**config.mk**
```make
export PLATFORM = ihp-sg13g2
export DESIGN_NAME = cia_icr
export DESIGN_NICKNAME = d
export VERILOG_FILES = /design/src/rtl/cia_icr.sv
export SDC_FILE = /design/constraint.sdc
export NUM_CORES = 1
export LEC_CHECK = 0
export ABC_CLOCK_PERIOD_IN_PS = 1300
export BUFFER_PORTS_ARGS = -buffer_cell sg13g2_buf_2
export CAP_MARGIN = 20
export CORE_AREA = 20 20 83 86
export CTS_CLUSTER_DIAMETER = 50
export DETAILED_ROUTE_END_ITERATION = 10
export DIE_AREA = 0 0 103 106
export PLACE_DENSITY = 0.66
export REMOVE_ABC_BUFFERS = 1
export SLEW_MARGIN = 20
export SYNTH_ARGS = -nofsm -noshare
export SYNTH_HDL_FRONTEND = slang
export SYNTH_SLANG_ARGS = --single-unit
export TNS_END_PERCENT = 100
```
**constraint.sdc**
```tcl
create_clock -name clk -period 1.3 [get_ports clk]
set_clock_uncertainty 0.15 [all_clocks]
set_input_delay 0.195 -clock clk [delete_from_list [all_inputs] [get_ports clk]]
set_output_delay 0.195 -clock clk [all_outputs]
set_load 0.02 [all_outputs]
```
**src/rtl/cia_icr.sv**
```systemverilog
// CIA interrupt control register: sticky source flags, interrupt mask, and the IR/IRQ output,
// with either 6526 (one PHI2 delayed) or 8521 (same PHI2) interrupt timing.
module cia_icr #(
  parameter int unsigned MODEL = 0
) (
  input  logic       clk,
  input  logic       res_n,
  input  logic       phi2_up,
  input  logic       phi2_dn,
  input  logic       rd,
  input  logic       we,
  input  logic [3:0] addr,
  input  logic [7:0] data,
  input  logic       ta_int,
  input  logic       tb_int,
  input  logic       tod_int,
  input  logic       sp_int,
  input  logic       flag_int,
  output logic [7:0] regs,
  output logic       irq_n
);

  localparam int unsigned NSRC = 5;
  localparam logic [3:0]  ICR_ADDR = 4'hD;

  logic [NSRC-1:0] flags_q, flags_d;
  logic [NSRC-1:0] mask_q, mask_d;
  logic            ir_q, ir_d;
  logic            dly_q, dly_d;
  logic            tod_q, tod_d;
  logic            irq_n_q, irq_n_d;
  logic            icr_sel;
  logic            read_clr;
  logic            wr_icr;
  logic            pending;
  logic [NSRC-1:0] src;
  logic            unused_c;

  // phi2_up and the don't-care data bits carry no function here
  assign unused_c = ^{phi2_up, data[6:5]};

  assign icr_sel  = (addr == ICR_ADDR);
  assign read_clr = phi2_dn && rd && icr_sel;
  assign wr_icr   = phi2_dn && we && icr_sel;
  assign src      = {flag_int, sp_int, tod_int & ~tod_q, tb_int, ta_int};

  always_comb begin
    flags_d = flags_q;
    mask_d  = mask_q;
    ir_d    = ir_q;
    dly_d   = dly_q;
    tod_d   = tod_q;
    pending = 1'b0;
    if (phi2_dn) begin
      // new events beat the read-clear so they are never lost
      flags_d = (read_clr ? '0 : flags_q) | src;
      if (wr_icr) begin
        mask_d = data[7] ? (mask_q | data[NSRC-1:0]) : (mask_q & ~data[NSRC-1:0]);
      end
      pending = |(flags_d & mask_d);
      tod_d   = tod_int;
      if (MODEL == 1) begin
        ir_d  = (!read_clr && ir_q) || pending;
        dly_d = 1'b0;
      end else begin
        // delayed pending is dropped when it meets a read-clear; it re-arms from live pending
        ir_d  = !read_clr && (ir_q || dly_q);
        dly_d = pending;
      end
    end
    irq_n_d = ~ir_d;
  end

  always_ff @(posedge clk or negedge res_n) begin
    if (!res_n) begin
      flags_q <= '0;
      mask_q  <= '0;
      ir_q    <= 1'b0;
      dly_q   <= 1'b0;
      tod_q   <= 1'b0;
      irq_n_q <= 1'b1;
    end else begin
      flags_q <= flags_d;
      mask_q  <= mask_d;
      ir_q    <= ir_d;
      dly_q   <= dly_d;
      tod_q   <= tod_d;
      irq_n_q <= irq_n_d;
    end
  end

  assign regs  = (rd && icr_sel) ? {ir_q, 2'b00, flags_q} : 8'h00;
  assign irq_n = irq_n_q;

endmodule
```
==> results.ini, run 1 <==
[run_status]
status = finished clean

[clocking]
clk_pin_slew_ns = 0.07
cts_buffers = 3
cts_sinks = 14
clock_path_buffers = 2
root_buffer = buf_2
htree_levels = 1
cts_tree = built
insertion_delay_ns = 0.18

[global_route]
grt_pass1_vias = 608
grt_pass1_wl_mm = 3.90
globalRouteTotalUtil_pct = 3.36
grt_overflow = 0
antenna_found_initial = 0
grt_max_degree = 9

[synthesis]
syn_inst = 69
ys_ff_latch = 14
seq_area_frac_synth_pct = 54.9
synth_comb_area_leader = simple AND/OR/NAND/NOR gates
synth_xor_area_share_pct = 0
synth_compound_area_share_pct = 11.2
synth_area_um2 = 1250
synthSimpleGateAreaFrac_pct = 18.0
yosysUniqueCellTypes = 18
synth_warnings = 1
synth_mux_area_share_pct = 9.01
synth.avg_cell_area_um2 = 18.1

[route]
wire_per_inst_um = 24.6
vias = 569
dr_wl_metal3_mm = 1.04
drt_pre_antenna_iters = 4
viasPerCell = 5.52
drt-metal2-wl_mm = 1.48
totalWireLength_mm = 2.53
antenna_left = 0
drt_iter0_drc = 46
wl_metal4_um = 8
drc = 0

[pwr]
switchingPower_uw = 142
ir_drop_mv = 3.65
seq_power_share_pct = 73.1
swShare_pct = 16.7
combPwrFrac_pct = 11.7
p_int_uw = 708
pwr_density_cell_nw_per_um2 = 544
power_leakage_uw = 0.143
p_clk_share_pct = 15.2

[critical_path]
critical_path_class = in2out
cp-start-kind = input port
cp.arrival_ns = 0.89
reg2reg_to = dly_q
cp-end-kind = primary output
reg2regPathDepth = 4
cp_max_fo = 7
rr_startpoint = flags_q[1]
r2r_setup_slack_ns = 0.38
critPathRequiredTime_ns = 0.95

[sta]
final-setup-viol-count = 0
slew_viol_final = 0
setup_ws_ns = 0.0663
rsz0062_at_grt = false
finalHoldViolCount = 0
period_minus_slack_ns = 1.23
fin_crit_sh_pct = 94.9
holdWs_ns = 0.0494
max_freq_mhz = 811
relSlewSlack_pct = 92.0
drv_fanout = 0
tns_ns = 0
tightestPinTransition_ns = 0.200

[finish]
multi_input_area_um2 = 479
seq_area_um2 = 686
fin_util_pct = 41.4
nNetsFinal = 128
n_antenna_cell = 0
fillers = 249
post_route_cells_drive_above_1_share_pct = 35.0
syn2layout_area_growth_pct = 25.3

[place]
place_hpwl_mm = 2.19
place_congestion = 0.549
dpl_worst_slack_ns = -0.0860
portBuffers = 26

[hold_path]
hold_path_depth = 3
hold_path.class = in2reg
worstHoldStart = tod_int
holdPathEnd = tod_q

[floorplanning]
dieArea_um2 = 10900
fp.dieW_um = 103
n_tap_cell = 0
core_um2 = 3770
dieHeight_um = 106
ios = 32
initial_core_util_pct = 33.1
rows = 16

[job]
cap_violations = 0

==> registers in the layout, indices dropped and copies added (netlist names) <==
name and flops:
ir_q 1, mask_q 5, flags_q 5, dly_q 1, tod_q 1, irq_n 1
==> cell usage after synthesis <==
cell       n  area share, %
buf_4      1            1.2
nor2b_2    1            1.0
a21oi_1    4            2.9
a22oi_1    3            2.6
and2_1    10            7.3
mux2_2     2            3.2
tielo      1           0.58
nand4_1    7            6.1
inv_1      6            2.6
o21ai_1    5            3.6
dfrbpq_1  14             55
nand2_1    2            1.2
buf_2      1           0.73
nor2b_1    2            1.5
and3_1     1            1.0
a21o_1     2            2.0
mux2_1     4            5.8
buf_1      3            1.7
==> cell usage in the layout (no fill, tap or decap) <==
| master | netlist | routed |
|---|---|---|
| o21ai_1 | 5 | 5 |
| and2_2 | 0 | 1 |
| tielo | 1 | 2 |
| a21o_1 | 2 | 2 |
| mux2_2 | 2 | 2 |
| nand4_1 | 7 | 7 |
| nand2_1 | 2 | 2 |
| nor2b_2 | 1 | 1 |
| inv_1 | 6 | 6 |
| nor2b_1 | 2 | 2 |
| buf_2 | 1 | 29 |
| and3_2 | 0 | 1 |
| a22oi_1 | 3 | 3 |
| buf_8 | 0 | 1 |
| a21oi_1 | 4 | 4 |
| and2_1 | 10 | 9 |
| mux2_1 | 4 | 4 |
| buf_1 | 3 | 7 |
| dfrbpq_1 | 14 | 14 |
| buf_4 | 1 | 1 |
==> cells by family after synthesis <==
| logic type | Yosys count |
|---|---|
| simple gates | 23 |
| compound gates | 14 |
| flops | 14 |
| buf+inv | 11 |
| mux | 6 |
| other cells | 1 |
==> through the flow <==
step	std cells	instance area (µm²)	power (µW)
2_1_floorplan	65	1210	681
3_3_place_gp	99	1530	728
3_5_place_dp	99	1530	731
4_1_cts	102	1550	853
5_1_grt	103	1560	878
6_report	103	1560	850
==> routing by layer <==
layer | vias up | part of all wire (%) | track usage, %
Metal4 | 0 | 0.32 | 0
Metal1 | 313 | - | -
Metal5 | - | 0 | 0
Metal2 | 252 | 59 | 9.15
Metal3 | 4 | 41 | 4.94
==> power by group through the flow <==
stage               logic [µW]  registers (µW)  clock network [µW]
global placement          96.3             632                   0
detailed placement        98.2             633                   0
floorplan                 52.6             629                   0
finish                    99.3             621                 130
CTS                       98.7             621                 133
global route               109             623                 146
==> worst max-delay path by stage <==
stage,from,endpoint,slack [ns]
6_report,addr[2],regs[1],0.07
5_1_grt,addr[2],regs[2],0.007
4_1_cts,addr[2],regs[7],0.005
3_5_place_dp,addr[2],dly_q,-0.09
3_3_place_gp,addr[2],dly_q,-0.08
2_1_floorplan,addr[2],dly_q,-0.02
==> layout make-up <==
cell class,count,share of cell area (%)
sequential,14,43.9
multi-input combinational,43,30.6
timing repair buffer,35,20.8
inverter,6,2.09
clock buffer,3,1.74
tie,2,0.928
==> worst max-delay path: stages <==
cell and delay (ns):
buf_2 0.05, nor2b_2 0.13, buf_1 0.09, and3_2 0.16, buf_8 0.09, and2_1 0.09, buf_2 0.10
==> repair_timing <==
action                     CTS  global route
hold buffers                 0             0
setup buffers                0             1
setup endpoints to repair    0             6
gates resized for setup      0             2
No activity file was read; power rests on OpenSTA's default activity.
==> run 2: changes to the inputs <==
BUFFER_PORTS_ARGS = -buffer_cell sg13g2_buf_4   (was -buffer_cell sg13g2_buf_2)
CORE_AREA = unset   (was 20 20 83 86)
CORE_ASPECT_RATIO = 1.2   (was unset)
CORE_MARGIN = 20   (was unset)
CORE_UTILIZATION = 25   (was unset)
DIE_AREA = unset   (was 0 0 103 106)
PLACE_DENSITY = 0.55   (was 0.66)
==> results.ini, run 2 (synthesized netlist as in run 1, its figures left out) <==
[clocking]
clk_pin_slew_ns = 0.05  ; -0.02 ns
cts_tree = built
clock_path_buffers = 2  ; unchanged
insertion_delay_ns = 0.18  ; about the same
root_buffer = buf_4
cts_sinks = 14  ; unchanged
hold_buffers = 0  ; unchanged
cts_buffers = 3  ; unchanged
htree_levels = 1  ; unchanged

[finish]
n_antenna_cell = 0  ; unchanged
final_area_um2 = 1750  ; +12%
syn2layout_area_growth_pct = 40.1
fin_util_pct = 37.9  ; -3.6 points
nNetsFinal = 133  ; +3.9%
final_cell_mix = buf_4, dfrbpq_1, and2_1, buf_1, nand4_1
top_regs = flags_q: 5 flops, mask_q: 5 flops
fillers = 299  ; +20%
seq_area_um2 = 686  ; unchanged
post_route_cells_drive_above_1_share_pct = 35.2  ; +0.23 points
layout_commonest_cell = buf_4
multi_input_area_um2 = 479  ; unchanged

[hold_path]
hold_path_depth = 3  ; unchanged
holdPathEnd = tod_q
hold_path.class = in2reg
worstHoldStart = tod_int

[place]
dpl_worst_slack_ns = -0.0970  ; -0.0111 ns
portBuffers = 26  ; unchanged
postPlaceCellArea_um2 = 1670  ; +9.4%
place_congestion = 0.513  ; -6.6%
place_hpwl_mm = 2.21  ; +1.1%

[route]
drt_iter0_drc = 25  ; -46%
dr_wl_metal3_mm = 1.19  ; +14%
top_layer = Metal4
antenna_left = 0  ; unchanged
drc = 0  ; unchanged
vias = 594  ; +4.4%
drt_pre_antenna_iters = 4  ; unchanged
drt-metal2-wl_mm = 1.46  ; -1.7%
viasPerCell = 5.50  ; -0.44%
wl_metal4_um = 14  ; +75%
totalWireLength_mm = 2.66  ; +4.9%
wire_per_inst_um = 24.6  ; about the same

[critical_path]
critPathRequiredTime_ns = 0.95  ; about the same
cp.arrival_ns = 0.88  ; about the same
r2r_setup_slack_ns = 0.41  ; +0.03 ns
rr_startpoint = mask_q[1]
cp-start-kind = input port
cp_max_fo = 4  ; -3
reg2reg_to = dly_q
critical_path_class = in2out
cp-end-kind = primary output
reg2regPathDepth = 4  ; unchanged

[sta]
period_minus_slack_ns = 1.23  ; -0.00696 ns
setup_ws_ns = 0.0732  ; +0.00696 ns
fin_crit_sh_pct = 94.4  ; -0.54 points
tightestPinTransition_ns = 0.207  ; +0.00697 ns
slew_viol_final = 0  ; unchanged
max_freq_mhz = 815  ; +0.57%
final-setup-viol-count = 0  ; unchanged
finalHoldViolCount = 0  ; unchanged
rsz0062_at_grt = false
drv_fanout = 0  ; unchanged
relSlewSlack_pct = 91.8  ; -0.28 points

[pwr]
ir_drop_mv = 6.62  ; +81%
power_leakage_uw = 0.191  ; +34%
swShare_pct = 16.3  ; -0.35 points
p_int_uw = 767  ; +8.3%
combPwrFrac_pct = 12.9  ; +1.2 points
pwr_density_cell_nw_per_um2 = 524  ; -3.5%
switchingPower_uw = 150  ; +5.6%
p_clk_share_pct = 19.0  ; +3.8 points
seq_power_share_pct = 68.1  ; -5.0 points

[floorplanning]
dieArea_um2 = 12300  ; +12%
initial_core_util_pct = 27.0  ; -6.1 points
rows = 19  ; +3
ios = 32  ; unchanged
fp.dieW_um = 105  ; +1.5%
n_tap_cell = 0  ; unchanged
dieHeight_um = 117  ; +11%
core_um2 = 4620  ; +22%

[global_route]
grt_max_degree = 9  ; unchanged
grt_pass1_wl_mm = 4.11  ; +5.4%
globalRouteTotalUtil_pct = 3.14  ; -0.22 points
grt_overflow = 0  ; unchanged
grt_pass1_vias = 652  ; +7.2%
antenna_found_initial = 0  ; unchanged

[run_status]
status = finished clean

[job]
cap_violations = 0  ; unchanged

-- run 2: cell count changes in the layout (fill, tap and decap cells not counted) --
| cell | delta |
|---|---|
| buf_8 | -1 |
| buf_4 | +29 |
| buf_1 | +2 |
| and3_2 | -1 |
| and3_1 | +1 |
| buf_2 | -25 |
-- run 2: metrics by stage --
stage               hold slack [ns]  std cells  power [µW]  TNS, ns
floorplan                     0.115         65         681  -0.0208
global route                 0.0569        108         950        0
global placement              0.130        101         745   -0.154
CTS                          0.0493        104         919        0
finish                       0.0555        108         917        0
detailed placement            0.130        101         747   -0.158
-- run 2: power by group through the flow --
stage	sequential, µW	combinational (µW)	clock [µW]
CTS	625	116	178
global route	628	129	194
finish	625	118	174
global placement	631	114	0
floorplan	629	52.6	0
detailed placement	632	115	0
-- run 2: layout make-up --
cell class                      instances  share of cell area (%)
Inverter                                6                    1.87
Timing Repair Buffer                   40                    28.2
Clock buffer                            3                    2.49
Tie cell                                2                   0.830
Multi-Input combinational cell         43                    27.4
Sequential cell                        14                    39.2
-- run 2: per-layer routing --
metal / track usage [%] / up-vias
Metal5: 0 / -
Metal4: 0 / 0
Metal3: 4.68 / 4
Metal2: 8.34 / 266
Metal1: - / 324
-- run 2: how the worst max path moves through the flow --
stage	endpoint	depth (start not counted)	startpoint
6_report	regs[3]	7	addr[3]
5_1_grt	regs[3]	7	addr[0]
4_1_cts	regs[3]	7	addr[3]
3_5_place_dp	dly_q	8	addr[2]
3_3_place_gp	dly_q	8	addr[2]
2_1_floorplan	dly_q	6	addr[2]
-- run 2: critical path, cell delays in order --
cell and delay, ns:
buf_4 0.06, and2_2 0.11, buf_1 0.07, and3_1 0.14
buf_2 0.10, and2_1 0.10, buf_4 0.10
-- run 2: repair_timing --
action,in CTS,in global routing
resized for setup,1,1
setup endpoints to repair,6,7
pin swaps,0,0
setup buffers,0,4
